$ cat config.mk
export PLATFORM = asap7
export DESIGN_NAME = multiplier
export DESIGN_NICKNAME = d
export VERILOG_FILES = /design/src/rtl/mult_pkg.sv /design/src/rtl/mult_data_path.sv /design/src/rtl/multiplier_controller.sv /design/src/rtl/multiplier.sv
export SDC_FILE = /design/constraint.sdc
export NUM_CORES = 1
export LEC_CHECK = 0
export BUFFER_PORTS_ARGS = -buffer_cell BUFx2_ASAP7_75t_R
export CORE_ASPECT_RATIO = 1.2
export CORE_MARGIN = 1.2
export CORE_UTILIZATION = 52
export CORNER = WC
export DETAILED_ROUTE_END_ITERATION = 8
export PLACE_DENSITY_LB_ADDON = 0.25
export SKIP_CTS_REPAIR_TIMING = 1
export SYNTH_ARGS = -nofsm -noshare
export SYNTH_HDL_FRONTEND = slang
export SYNTH_HIERARCHICAL = 1
export SYNTH_MINIMUM_KEEP_SIZE = 0
export SYNTH_SLANG_ARGS = --single-unit
$ cat constraint.sdc
# times in ps, capacitances in fF
create_clock -name clk -period 750 [get_ports clk]
set_input_delay 150 -clock clk [delete_from_list [all_inputs] [get_ports clk]]
set_output_delay 150 -clock clk [all_outputs]
set_load 2 [all_outputs]
$ cat src/rtl/mult_pkg.sv
// Shared definitions for the shift-add fixed-point multiplier.
package mult_pkg;

  localparam int unsigned DEF_WIDTH = 10;
  localparam int unsigned DEF_FRAC  = 0;

  typedef enum logic [1:0] {
    IDLE = 2'd0,
    CALC = 2'd1,
    DONE = 2'd2
  } state_t;

endpackage

$ cat src/rtl/mult_data_path.sv
// Operand, accumulator, counter and result registers for the shift-add multiplier.
module mult_data_path
  import mult_pkg::*;
#(
  parameter int unsigned WIDTH = DEF_WIDTH,
  parameter int unsigned FRAC  = DEF_FRAC
) (
  input  logic             clk,
  input  logic             rst_n,
  input  logic             sclr,
  input  logic [WIDTH-1:0] a_in,
  input  logic [WIDTH-1:0] b_in,
  input  logic             load,
  input  logic             add_en,
  input  logic             shift,
  input  logic             cnt_en,
  input  logic             out_load,
  output logic             zero_in,
  output logic             cnt_done,
  output logic [WIDTH-1:0] p_out,
  output logic             ovf,
  output logic             zro
);

  localparam int unsigned CNT_W = (WIDTH > 1) ? $clog2(WIDTH) : 1;

  logic [WIDTH-1:0]   a_q;
  logic [WIDTH-1:0]   q_q;
  logic [WIDTH:0]     acc_q;
  logic [CNT_W-1:0]   cnt_q;
  logic [WIDTH:0]     addend;
  logic [WIDTH:0]     sum;
  logic [2*WIDTH-1:0] f_nx;
  logic [WIDTH-1:0]   p_nx;

  assign addend   = (add_en && q_q[0]) ? {1'b0, a_q} : '0;
  assign sum      = acc_q + addend;
  // Full product as it will stand after this edge's add and shift.
  assign f_nx     = {sum, q_q[WIDTH-1:1]};
  assign p_nx     = WIDTH'(f_nx >> FRAC);
  assign zero_in  = (a_in == '0) || (b_in == '0);
  assign cnt_done = (cnt_q == CNT_W'(WIDTH - 1));

  always_ff @(posedge clk or negedge rst_n) begin
    if (!rst_n) begin
      a_q   <= '0;
      q_q   <= '0;
      acc_q <= '0;
      cnt_q <= '0;
    end else if (sclr) begin
      a_q   <= '0;
      q_q   <= '0;
      acc_q <= '0;
      cnt_q <= '0;
    end else if (load) begin
      a_q   <= a_in;
      q_q   <= b_in;
      acc_q <= '0;
      cnt_q <= '0;
    end else begin
      if (shift) begin
        acc_q <= {1'b0, sum[WIDTH:1]};
        q_q   <= {sum[0], q_q[WIDTH-1:1]};
      end
      if (cnt_en) begin
        cnt_q <= cnt_q + CNT_W'(1);
      end
    end
  end

  // Result registers hold until the next out_load.
  always_ff @(posedge clk or negedge rst_n) begin
    if (!rst_n) begin
      p_out <= '0;
      ovf   <= 1'b0;
      zro   <= 1'b0;
    end else if (sclr) begin
      p_out <= '0;
      ovf   <= 1'b0;
      zro   <= 1'b0;
    end else if (out_load) begin
      if (load) begin
        p_out <= '0;
        ovf   <= 1'b0;
        zro   <= 1'b1;
      end else begin
        p_out <= p_nx;
        ovf   <= |(f_nx >> (FRAC + WIDTH));
        zro   <= (p_nx == '0);
      end
    end
  end

endmodule

$ cat src/rtl/multiplier_controller.sv
// Sequencing FSM for the shift-add multiplier; mirrors the divider handshake.
module multiplier_controller
  import mult_pkg::*;
(
  input  logic clk,
  input  logic rst_n,
  input  logic sclr,
  input  logic start,
  input  logic zero_in,
  input  logic cnt_done,
  output logic load,
  output logic add_en,
  output logic shift,
  output logic cnt_en,
  output logic out_load,
  output logic busy,
  output logic valid
);

  state_t state, state_nx;

  // State register; busy/valid are registered decodes of the next state.
  always_ff @(posedge clk or negedge rst_n) begin
    if (!rst_n) begin
      state <= IDLE;
      busy  <= 1'b0;
      valid <= 1'b0;
    end else if (sclr) begin
      state <= IDLE;
      busy  <= 1'b0;
      valid <= 1'b0;
    end else begin
      state <= state_nx;
      busy  <= (state_nx == CALC);
      valid <= (state_nx == DONE);
    end
  end

  always_comb begin
    state_nx = state;
    load     = 1'b0;
    add_en   = 1'b0;
    shift    = 1'b0;
    cnt_en   = 1'b0;
    out_load = 1'b0;
    case (state)
      IDLE, DONE: begin
        if (start) begin
          load = 1'b1;
          // A zero operand short-circuits straight to a zero result.
          if (zero_in) begin
            out_load = 1'b1;
            state_nx = DONE;
          end else begin
            state_nx = CALC;
          end
        end else begin
          state_nx = IDLE;
        end
      end
      CALC: begin
        add_en = 1'b1;
        shift  = 1'b1;
        cnt_en = !cnt_done;
        if (cnt_done) begin
          out_load = 1'b1;
          state_nx = DONE;
        end
      end
      default: state_nx = IDLE;
    endcase
  end

endmodule

$ cat src/rtl/multiplier.sv
// Sequential unsigned fixed-point multiplier: p = (a*b) >> FRAC, one bit per clock.
module multiplier
  import mult_pkg::*;
#(
  parameter int unsigned WIDTH = DEF_WIDTH,
  parameter int unsigned FRAC  = DEF_FRAC
) (
  input  logic             clk,
  input  logic             rst_n,
  input  logic             sclr,
  input  logic             start,
  input  logic [WIDTH-1:0] a_in,
  input  logic [WIDTH-1:0] b_in,
  output logic [WIDTH-1:0] p_out,
  output logic             ovf,
  output logic             zro,
  output logic             busy,
  output logic             valid
);

  logic load, add_en, shift, cnt_en, out_load, zero_in, cnt_done;

  multiplier_controller u_ctrl (
    .clk      (clk),
    .rst_n    (rst_n),
    .sclr     (sclr),
    .start    (start),
    .zero_in  (zero_in),
    .cnt_done (cnt_done),
    .load     (load),
    .add_en   (add_en),
    .shift    (shift),
    .cnt_en   (cnt_en),
    .out_load (out_load),
    .busy     (busy),
    .valid    (valid)
  );

  mult_data_path #(
    .WIDTH (WIDTH),
    .FRAC  (FRAC)
  ) u_dp (
    .clk      (clk),
    .rst_n    (rst_n),
    .sclr     (sclr),
    .a_in     (a_in),
    .b_in     (b_in),
    .load     (load),
    .add_en   (add_en),
    .shift    (shift),
    .cnt_en   (cnt_en),
    .out_load (out_load),
    .zero_in  (zero_in),
    .cnt_done (cnt_done),
    .p_out    (p_out),
    .ovf      (ovf),
    .zro      (zro)
  );

endmodule

## Word-level counts from Yosys, hierarchy flattened

Index checks and enable logic that the tools add are counted.

| word-level totals | value |
|---|---|
| output and inout bits | 14 |
| word-level logic and storage cells | 66 |
| register bits | 51 |
| bits of input ports | 24 |

| operators by class | value |
|---|---|
| equality and inequality tests | 5 |
| add/subtract/negate cells | 2 |
| reduce and logical (&&, ||, !) cells | 13 |
| muxes and demuxes | 36 |

Operator list:

| operator | number |
|---|---|
| 10-bit 2-to-1 mux | 9 |
| 11-bit 2-to-1 mux | 3 |
| 10-bit zero test | 3 |
| 1-bit 2-to-1 mux | 15 |
| 4-bit 2-to-1 mux | 3 |
| 11-bit adder | 1 |
| 10-bit OR reduction | 1 |
| 2-bit 2-to-1 mux | 4 |
| 3-bit nonzero test | 2 |
| 4-bit by 1-bit adder with 4-bit output (second input constant) | 1 |
| 2-bit by 1-bit == test with 1-bit output (second input constant) | 2 |
| 2-bit == test (second input constant) | 2 |
| 4-bit == test (second input constant) | 1 |
| 2-bit case mux with 2 select lines | 1 |
| 2-bit nonzero test | 2 |
| 2-bit zero test | 1 |
| 1-bit case mux with 2 select lines | 1 |
| 2-bit OR reduction | 1 |
| 1-bit logical AND | 1 |
| 1-bit zero test | 1 |
| 1-bit logical OR | 1 |

## Logic depth before layout (Yosys ltp)

Gate-level depths: netlist (run 1).

| depth | value |
|---|---|
| depth in word-level cells | 9 |
| mapped depth | 15 |
| mapped depth without buffers | 13 |

## Modules after synthesis

The synthesis (run 1) kept the hierarchy.

By module, submodules not included:

| module | area each (um^2) | cells each | times used |
|---|---|---|---|
| mult_data_path | 46.248 | 343 | 1 |
| multiplier_controller | 2.289 | 19 | 1 |

## Least setup slack after synthesis (run 1)

No wires, ideal clock.

| path | value |
|---|---|
| path kind | flip-flop to flip-flop |
| from | register, netlist name u_ctrl/busy |
| to | register u_dp.acc_q[7] |
| slack | 9.2 ps |
| cell stages (with the launch flop) | 16 |
| arrival time | 707.8 ps |
| data required time | 717.0 ps |
| path buffers | 2 |
| period minus slack after synthesis | 740.8 ps |
| library setup time | 33.0 ps |
| path through | DFFASRHQNx1 -> INVx4 -> AND2x2 -> NAND2x1 -> BUFx3 -> OR3x1 -> FAx1 -> AND4x2 -> OA31x2 -> OAI21x1 -> AO21x1 -> OA211x2 -> XOR2x1 -> NAND2x1 -> OA211x2 -> BUFx3 |

RTL lines:

| element | RTL line | text |
|---|---|---|
| end signal, assigned | mult_data_path.sv:62 | `acc_q <= {1'b0, sum[WIDTH:1]};` |
| end, declared | mult_data_path.sv:29 | `logic [WIDTH:0] acc_q;` |

==> reports/results.tsv, run 1 <==
metric	value	unit
io_pins	38	
dp_cells	484	
p_clk_frac	0.274	
setup_ws	28.6	ps
grt_pass1_wl	1450	microns
power_frac_comb	0.283	
hp-class	input port to asynchronous set/reset pin	
endpoint_kind	register	
period_minus_slack	721	ps
clock-sinks	48	
drt-initial-drc-count	81	
nets	442	
firstDrtPassIters	4	
critPathMostFrequentCell	OA211x2	
timing.slew.headroom	0.438	
skew	10.5	ps
crit_required	809	ps
pre_cts_ws	21.0	ps
drive_above_1_share	0.359	
drc_errors	0	
fin_cells	494	
cts_buffer_depth	2	
critPathArrivalTime	781	ps
nFillCells	519	
max_cap_violations	0	
ys_warn_count	34	
cp.buffers_inverters	1	
p_switching	40.2	uW
vias	3345	
finalSetupTns	0	ps
mostFrequentLayoutCells	BUFx2 (48), DFFASRHQNx1 (48), TIEHIx1 (48), INVx1 (43), NAND2x1 (37)	
cts_buffers	5	
fin_area	53.2	sq um
async_flop_share	1.00	
dpl_cell_area	52.3	sq um
setup_violations	0	
cp_slowest_stage_delay	134	ps
wire_per_inst	1.74	microns
p_leak	540	nW
avgViaCountPerCell	6.77	
crit_chain	INVx4 > AND2x2 > NAND2x1 > OR3x1 > FAx1 > AND4x2 > OA31x2 > OAI21x1 > AO21x1 > OA211x2 > AO221x1 > OA211x2 > AOI21x1	
worstSetupPathDepth	13	
gp_congestion	0.556	
ff2ff_path_depth	13	
synthTopCellsByArea	DFFASRHQNx1 (37%), OA211x2 (8.4%), NAND2x1 (6.7%)	
htreeDepth	2	
outcome	completed	
timing.final.crit_share	0.962	
grt_pass1_vias	3167	
io_buffers	37	
seqPwrFrac	0.443	
dp_hpwl	661	microns
path_class	register to register	
overflow	0	
clkSlewWorstSetupHoldPaths	74	ps
diodes	0	
insertion_delay	88	ps
crit_fanout	7	
grtUsageTotal	0.0758	
netlist_instances	362	
ys_seq_area_frac	0.375	
drt.antenna.violating_nets	0	
p_int	61.5	uW
rsz0062_at_grt	false	
syn_area	48.5	sq um
cts_tree	done	
synth-seq-cells	48	
die-area	146	sq um
clock.fmax	1390	MHz
finalHoldViolCount	0	
ir_drop	0.820	mV
avgSynthCellArea	0.134	sq um
dieHeight	13.0	microns
die_w	11.2	microns
synth_cell_types	42	
fp-row-count	38	
slew_viol_final	0	
grt_max_degree	42	
wirelength	859	microns
cts-root-buf	BUFx2	
tightest_slew	180	ps
critPathSlowestCell	DFFASRHQNx1	
coreArea	89.8	sq um
yosysTopAreaCellShare	0.375	
synth_largest_area_cell	DFFASRHQNx1	
p_per_area	1920	nW/um^2
ys.flop_type	DFFASRHQNx1	
start_util	0.541	
p_sw_frac	0.393	
area_growth	9.70	%
critPathLaunchType	register	
crit_family	compound AO/OA/AOI/OAI gates	
## cells in the mapped netlist (3+ instances only)
library cell	instances
OA21x2	5
OA211x2	35
AND3x1	13
NAND2x1	37
INVx1	43
AND2x2	19
BUFx3	5
AO32x1	3
NOR2x1	7
OR4x1	7
AO21x1	15
AO221x1	4
BUFx2	31
OR3x1	8
XNOR2x2	15
OAI21x1	6
AND4x1	11
DFFASRHQNx1	48
OAI22x1	11
OR2x2	9
## power groups by stage
stage	clock network, mW	logic, mW	registers (mW)
after CTS	0.0287	0.0288	0.0453
final	0.0280	0.0290	0.0453
after global routing	0.0303	0.0307	0.0456
after floorplan	0	0.0274	0.0453
after detailed placement	0	0.0287	0.0465
after global placement	0	0.0285	0.0465
## final cells by class
type                            instances  area, sq um  share of cell area
Multi-Input combinational cell        224         24.6               0.461
Sequential cell                        48         18.2               0.342
Timing Repair Buffer                   44         3.22              0.0605
Tap cell                               76         2.22              0.0416
Inverter                               46         2.11              0.0397
Tie cell                               48         2.10              0.0394
Clock inverter                          3        0.467             0.00876
Clock buffer                            5        0.365             0.00685
## worst paths after layout
kind	from	end	slack, ps
setup / recovery	u_ctrl/busy	u_dp/acc_q[9]	29
hold / removal	rst_n	u_dp/cnt_q[1]	70
setup reg to reg	u_ctrl/busy	u_dp/acc_q[9]	29
hold reg to reg	u_dp/p_out[9]	u_dp/p_out[9]	81
max in group asynchronous	rst_n	u_dp/q_q[5]	510
min in group clk	u_dp/p_out[9]	u_dp/p_out[9]	81
## per-stage QoR
stage | power, mW | hold slack [ps] | util
6_report | 0.102 | 70.3 | 0.593
4_1_cts | 0.103 | 69.8 | 0.592
2_1_floorplan | 0.0727 | 79.6 | -
3_5_place_dp | 0.0752 | 83.8 | 0.582
3_3_place_gp | 0.0750 | 84.1 | 0.582
5_1_grt | 0.107 | 65.5 | 0.593
## kinds of logic (layout without fill, tap and decap cells)
logic type / after synthesis / count (layout) / synth area share
xor gates and xnor gates: 19 / 19 / 0.0634
DFF: 48 / 48 / 0.375
adders and majority gates: 3 / 3 / 0.00961
and+or+nand+nor: 116 / 116 / 0.220
AOI/OAI and AO/OA: 86 / 86 / 0.213
other: 2 / 48 / 0.00180
buffers and inverters: 88 / 98 / 0.117
## sequential cells by signal (all words and copies together) (netlist names)
| name | flops |
|---|---|
| u_ctrl/busy | 1 |
| u_ctrl/valid | 1 |
| u_dp/a_q | 10 |
| u_dp/acc_q | 10 |
| u_dp/cnt_q | 4 |
| u_dp/ovf | 1 |
| u_dp/p_out | 10 |
| u_dp/q_q | 10 |
| u_dp/zro | 1 |
## metal layers
metal  global-route usage  routed length [microns]
M4                 0.0231                       78
M6                      0                        0
M2                  0.165                      315
M5                 0.0259                       32
M7                      0                        0
M3                  0.156                      432
Power figures use the tool's default switching activity.
==> run 2: changes to the inputs <==
--- a/config.mk
+++ b/config.mk
@@ -6,9 +6,11 @@
 export NUM_CORES = 1
 export LEC_CHECK = 0
 export BUFFER_PORTS_ARGS = -buffer_cell BUFx2_ASAP7_75t_R
+export CELL_PAD_IN_SITES_DETAIL_PLACEMENT = 1
+export CELL_PAD_IN_SITES_GLOBAL_PLACEMENT = 2
 export CORE_ASPECT_RATIO = 1.2
 export CORE_MARGIN = 1.2
-export CORE_UTILIZATION = 52
+export CORE_UTILIZATION = 36
 export CORNER = WC
 export DETAILED_ROUTE_END_ITERATION = 8
 export PLACE_DENSITY_LB_ADDON = 0.25
==> reports/results.tsv, run 2 (synthesized netlist as in run 1, its figures left out) <==
metric	value	unit	change
m2_length	440	microns	+40%
critPathArrivalTime	772	ps	-8 ps
coreArea	131	sq um	+46%
drive_above_1_share	0.360		+0.00153
die_w	13.0	microns	+16%
nets	443		+0.23%
dieHeight	15.1	microns	+16%
setup_violations	0		unchanged
r2r-start	u_ctrl/busy		
seqPwrFrac	0.411		-0.032
path_class	register to register		
wirelength	1050	microns	+22%
cts_buffer_depth	2		unchanged
dp_hpwl	789	microns	+19%
area_growth	10.8	%	
grt_max_degree	42		unchanged
worstHoldPathCells	1		
gp_congestion	0.554		-0.38%
p_sw_frac	0.370		-0.0238
start_util	0.371		-0.170
reg2reg_slack	31	ps	+2 ps
clkSlewWorstSetupHoldPaths	42	ps	-32 ps
finalSetupTns	0	ps	unchanged
ir_drop	0.697	mV	-15%
report.power.total	110	uW	+7.6%
wl_m3	523	microns	+21%
grt_pass1_wl	1670	microns	+15%
pre_cts_ws	32.7	ps	+11.7 ps
avgViaCountPerCell	6.56		-3.1%
firstDrtPassIters	4		unchanged
vias	3353		+0.24%
fp-row-count	46		+21%
finalHoldViolCount	0		unchanged
routed-wl-m4	53	microns	-32%
outcome	completed		
drt.antenna.violating_nets	0		unchanged
final_util	0.411		-0.182
clock-sinks	48		unchanged
die-area	197	sq um	+35%
cts_tree	done		
crit_required	803	ps	-6 ps
top_layer_used	M5		
slew_viol_final	0		unchanged
period_minus_slack	719	ps	-2.43 ps
mostFrequentLayoutCells	DFFASRHQNx1 (48), TIEHIx1 (48), BUFx2 (45), INVx1 (43), NAND2x1 (37)		
p_int	68.9	uW	+12%
setup_ws	31.0	ps	+2.43 ps
hold_start	u_dp/p_out[9]		
io_pins	38		unchanged
endpoint_kind	register		
p_clk_frac	0.320		+0.046
diodes	0		unchanged
drc_errors	0		unchanged
power_frac_comb	0.269		-0.014
io_buffers	37		unchanged
max_cap_violations	0		unchanged
overflow	0		unchanged
cts-root-buf	BUFx4		
tightest_slew	218	ps	+38.4 ps
clock.fmax	1390	MHz	+0.34%
p_per_area	2050	nW/um^2	+6.5%
drt-initial-drc-count	68		-16%
ff2ff_path_depth	13		unchanged
timing.rr.end	u_dp/acc_q[9]		
critPathLaunchType	register		
insertion_delay	87	ps	about the same
htreeDepth	2		unchanged
wire_per_inst	2.06	microns	+18%
cts_buffers	5		unchanged
timing.final.crit_share	0.959		-0.00324
hp-class	register to register		
rsz0062_at_grt	false		
worstHoldEndpoint	u_dp/p_out[9]		
grt_pass1_vias	3258		+2.9%
skew	7.30	ps	-3.21 ps
p_switching	40.7	uW	+1.1%
grtUsageTotal	0.0667		-0.00909
crit_fanout	7		unchanged
timing.slew.headroom	0.318		-0.120
p_leak	546	nW	+0.95%
-- run 2: per-stage QoR --
| stage | cell area, sq um | cells | hold WS (ps) |
|---|---|---|---|
| floorplan | 50.5 | 408 | 79.6 |
| global placement | 53.0 | 503 | 84.3 |
| detailed placement | 53.0 | 503 | 84.8 |
| CTS | 53.8 | 511 | 84.1 |
| global route | 53.8 | 511 | 86.8 |
| finish | 53.8 | 511 | 82.1 |
-- run 2: worst max-delay path by stage --
stage,from,to,slack [ps],cells after the start
final,u_ctrl/busy,u_dp/acc_q[9],31,13
after global routing,u_ctrl/busy,u_dp/acc_q[9],4,13
after CTS,u_ctrl/busy,u_dp/acc_q[9],29,13
after detailed placement,u_ctrl/busy,u_dp/acc_q[9],33,13
after global placement,u_ctrl/busy,u_dp/acc_q[9],46,13
after floorplan,u_ctrl/busy,u_dp/acc_q[7],9,15
-- run 2: per-layer routing --
layer,up-vias,GRT usage
M1,1273,-
M2,1931,0.157
M3,116,0.132
M4,33,0.0156
M5,0,0.0206
M6,0,0
M7,-,0
-- run 2: cell type report --
| cell class | instances | area, sq um |
|---|---|---|
| multi-input cells | 224 | 24.6 |
| inverters | 46 | 2.11 |
| clock buffers | 7 | 0.758 |
| well taps | 92 | 2.68 |
| repair buffers | 45 | 3.30 |
| tie cells | 48 | 2.10 |
| flip-flops and latches | 48 | 18.2 |
| fillers | 865 | 77.0 |
| clock inverters | 1 | 0.0875 |
-- run 2: power groups by stage --
stage | logic (mW) | registers [mW] | clock network [mW]
2_1_floorplan | 0.0274 | 0.0453 | 0
3_3_place_gp | 0.0296 | 0.0465 | 0
3_5_place_dp | 0.0297 | 0.0466 | 0
4_1_cts | 0.0298 | 0.0454 | 0.0355
5_1_grt | 0.0315 | 0.0457 | 0.0374
6_report | 0.0296 | 0.0453 | 0.0352
-- run 2: worst max-delay path, cell delays in order, from the launching register on --
cell and delay (ps):
DFFASRHQNx1 117, INVx4 23, AND2x2 36, NAND2x1 31, OR3x1 60, FAx1 57, AND4x2 68, OA31x2 47
OAI21x1 25, AO21x1 35, OA211x2 64, AO221x1 48, OA211x2 55, AOI21x1 20
==> run 3: changes to the inputs <==
--- a/config.mk
+++ b/config.mk
@@ -10,7 +10,7 @@
 export CELL_PAD_IN_SITES_GLOBAL_PLACEMENT = 2
 export CORE_ASPECT_RATIO = 1.2
 export CORE_MARGIN = 1.2
-export CORE_UTILIZATION = 36
+export CORE_UTILIZATION = 43
 export CORNER = WC
 export DETAILED_ROUTE_END_ITERATION = 8
 export PLACE_DENSITY_LB_ADDON = 0.25
==> constraint.sdc (replaced) <==
# times in ps, capacitances in fF
create_clock -name clk -period 860 [get_ports clk]
set_input_delay 172 -clock clk [delete_from_list [all_inputs] [get_ports clk]]
set_output_delay 172 -clock clk [all_outputs]
set_load 2 [all_outputs]
==> reports/results.tsv, run 3 (synthesized netlist as in run 1, its figures left out) <==
metric	value	unit	change
path_class	register to register		
crit_chain	INVx4 > AND2x2 > NAND2x1 > OR3x1 > FAx1 > AO32x1 > OA31x2 > OAI21x1 > AO21x1 > OA211x2 > AO221x1 > OA211x2 > AOI21x1		
timing.final.crit_share	0.853		-0.106
overflow	0		unchanged
critPathArrivalTime	787	ps	+15 ps
io_pins	38		unchanged
r2r-start	u_ctrl/busy		
cts_buffer_depth	2		unchanged
timing.slew.headroom	0.329		+0.0114
crit_start	u_ctrl/busy		
critPathSlowestCell	DFFASRHQNx1		
fin_cells	499		-2.3%
drc_errors	0		unchanged
grtUsageTotal	0.0738		+0.00709
clock.fmax	1360	MHz	-2.0%
insertion_delay	85	ps	-2 ps
die_w	12.1	microns	-6.9%
die-area	170	sq um	-14%
crit_required	914	ps	+110 ps
dp_hpwl	772	microns	-2.2%
drt-initial-drc-count	68		unchanged
diodes	0		unchanged
nFillCells	751		-13%
area_growth	10.1	%	
hp-class	register to register		
endpoint_kind	register		
grt_max_degree	42		unchanged
drive_above_1_share	0.354		-0.00616
p_leak	545	nW	about the same
slew_viol_final	0		unchanged
p_per_area	1850	nW/um^2	-9.8%
htreeDepth	2		unchanged
start_util	0.445		+0.0742
outcome	completed		
finalSetupTns	0	ps	unchanged
final_util	0.490		+0.0789
rsz0062_at_grt	false		
max_cap_violations	0		unchanged
crit_fanout	7		unchanged
skew	5.29	ps	-2.01 ps
period_minus_slack	734	ps	+14.7 ps
wirelength	1010	microns	-4.1%
coreArea	109	sq um	-17%
setup_violations	0		unchanged
avgViaCountPerCell	6.76		+3.0%
wire_per_inst	2.02	microns	-1.8%
fp-row-count	42		-8.7%
ir_drop	0.790	mV	+13%
clock-sinks	48		unchanged
tightest_slew	215	ps	-3.66 ps
hold-worst-slack	84.3	ps	+2.29 ps
grt_pass1_vias	3230		-0.86%
cp_slowest_stage_delay	129	ps	+12 ps
pre_cts_ws	132	ps	+99.5 ps
cts_buffers	5		unchanged
gp_congestion	0.547		-1.3%
dp_cells	491		-2.4%
finalHoldViolCount	0		unchanged
grt_pass1_wl	1620	microns	-2.8%
firstDrtPassIters	3		-1
cts_tree	done		
io_buffers	37		unchanged
nets	439		-0.90%
clkSlewWorstSetupHoldPaths	43	ps	about the same
vias	3371		+0.54%
setup_ws	126	ps	+95.3 ps
critPathMostFrequentCell	OA211x2		
dieHeight	14.0	microns	-7.1%
drt.antenna.violating_nets	0		unchanged
cts-root-buf	BUFx4		
hold_start	u_dp/q_q[6]		
mostFrequentLayoutCells	DFFASRHQNx1 (48), TIEHIx1 (48), INVx1 (43), BUFx2 (40), NAND2x1 (37)		
critPathLaunchType	register		
run 3: changes by cell type in the layout (fill, tap and decap cells not counted):
cell / change
BUFx10: +1
BUFx2: -5
INVx4: -1
INVx6: +1
run 3: path summary, 6_finish.rpt:
check	end	slack, ps	cells after the start
setup / recovery	u_dp/acc_q[9]	126	13
hold / removal	u_dp/p_out[5]	84	1
setup reg to reg	u_dp/acc_q[9]	126	13
hold reg to reg	u_dp/p_out[5]	84	1
max in group asynchronous	u_dp/q_q[1]	586	2
min in group asynchronous	u_dp/a_q[6]	107	1
run 3: per-layer routing:
layer / vias to the layer above / wire, microns / global-route usage / share of wire
M7: - / 0 / 0 / 0
M4: 34 / 56 / 0.0172 / 0.056
M1: 1265 / - / - / -
M2: 1917 / 406 / 0.166 / 0.40
M5: 0 / 37 / 0.0256 / 0.037
M3: 155 / 509 / 0.150 / 0.50
M6: 0 / 0 / 0 / 0
run 3: stage by stage:
step / power [mW] / cell area [sq um]
6_report: 0.0987 / 53.4
5_1_grt: 0.103 / 53.4
4_1_cts: 0.0994 / 53.4
3_5_place_dp: 0.0661 / 52.4
3_3_place_gp: 0.0659 / 52.4
2_1_floorplan: 0.0635 / 50.5
run 3: power breakdown:
group / switching, mW / internal [mW]
Sequential: 0.00425 / 0.0352
Clock: 0.0177 / 0.0158
Combinational: 0.0131 / 0.0120
Total: 0.0351 / 0.0630
run 3: area by class of cell:
type                    count  area [sq um]  share of cell area
repair buffers             41          3.00              0.0562
multi-input cells         224          24.6               0.460
tie cells                  48          2.10              0.0393
well taps                  84          2.45              0.0458
inverters                  46          2.11              0.0396
clock inverters             1         0.117             0.00218
flip-flops and latches     48          18.2               0.341
clock buffers               7         0.889              0.0166
run 3: critical path, delay by kind of cell, from the launching register on:
| family | cells | cell delay, ps |
|---|---|---|
| AO/OA/AOI/OAI | 8 | 362 |
| flip-flops | 1 | 129 |
| AND/OR/NAND/NOR | 3 | 125 |
| adder cells (fa/ha/maj) | 1 | 58 |
| buffers and inverters | 1 | 26 |
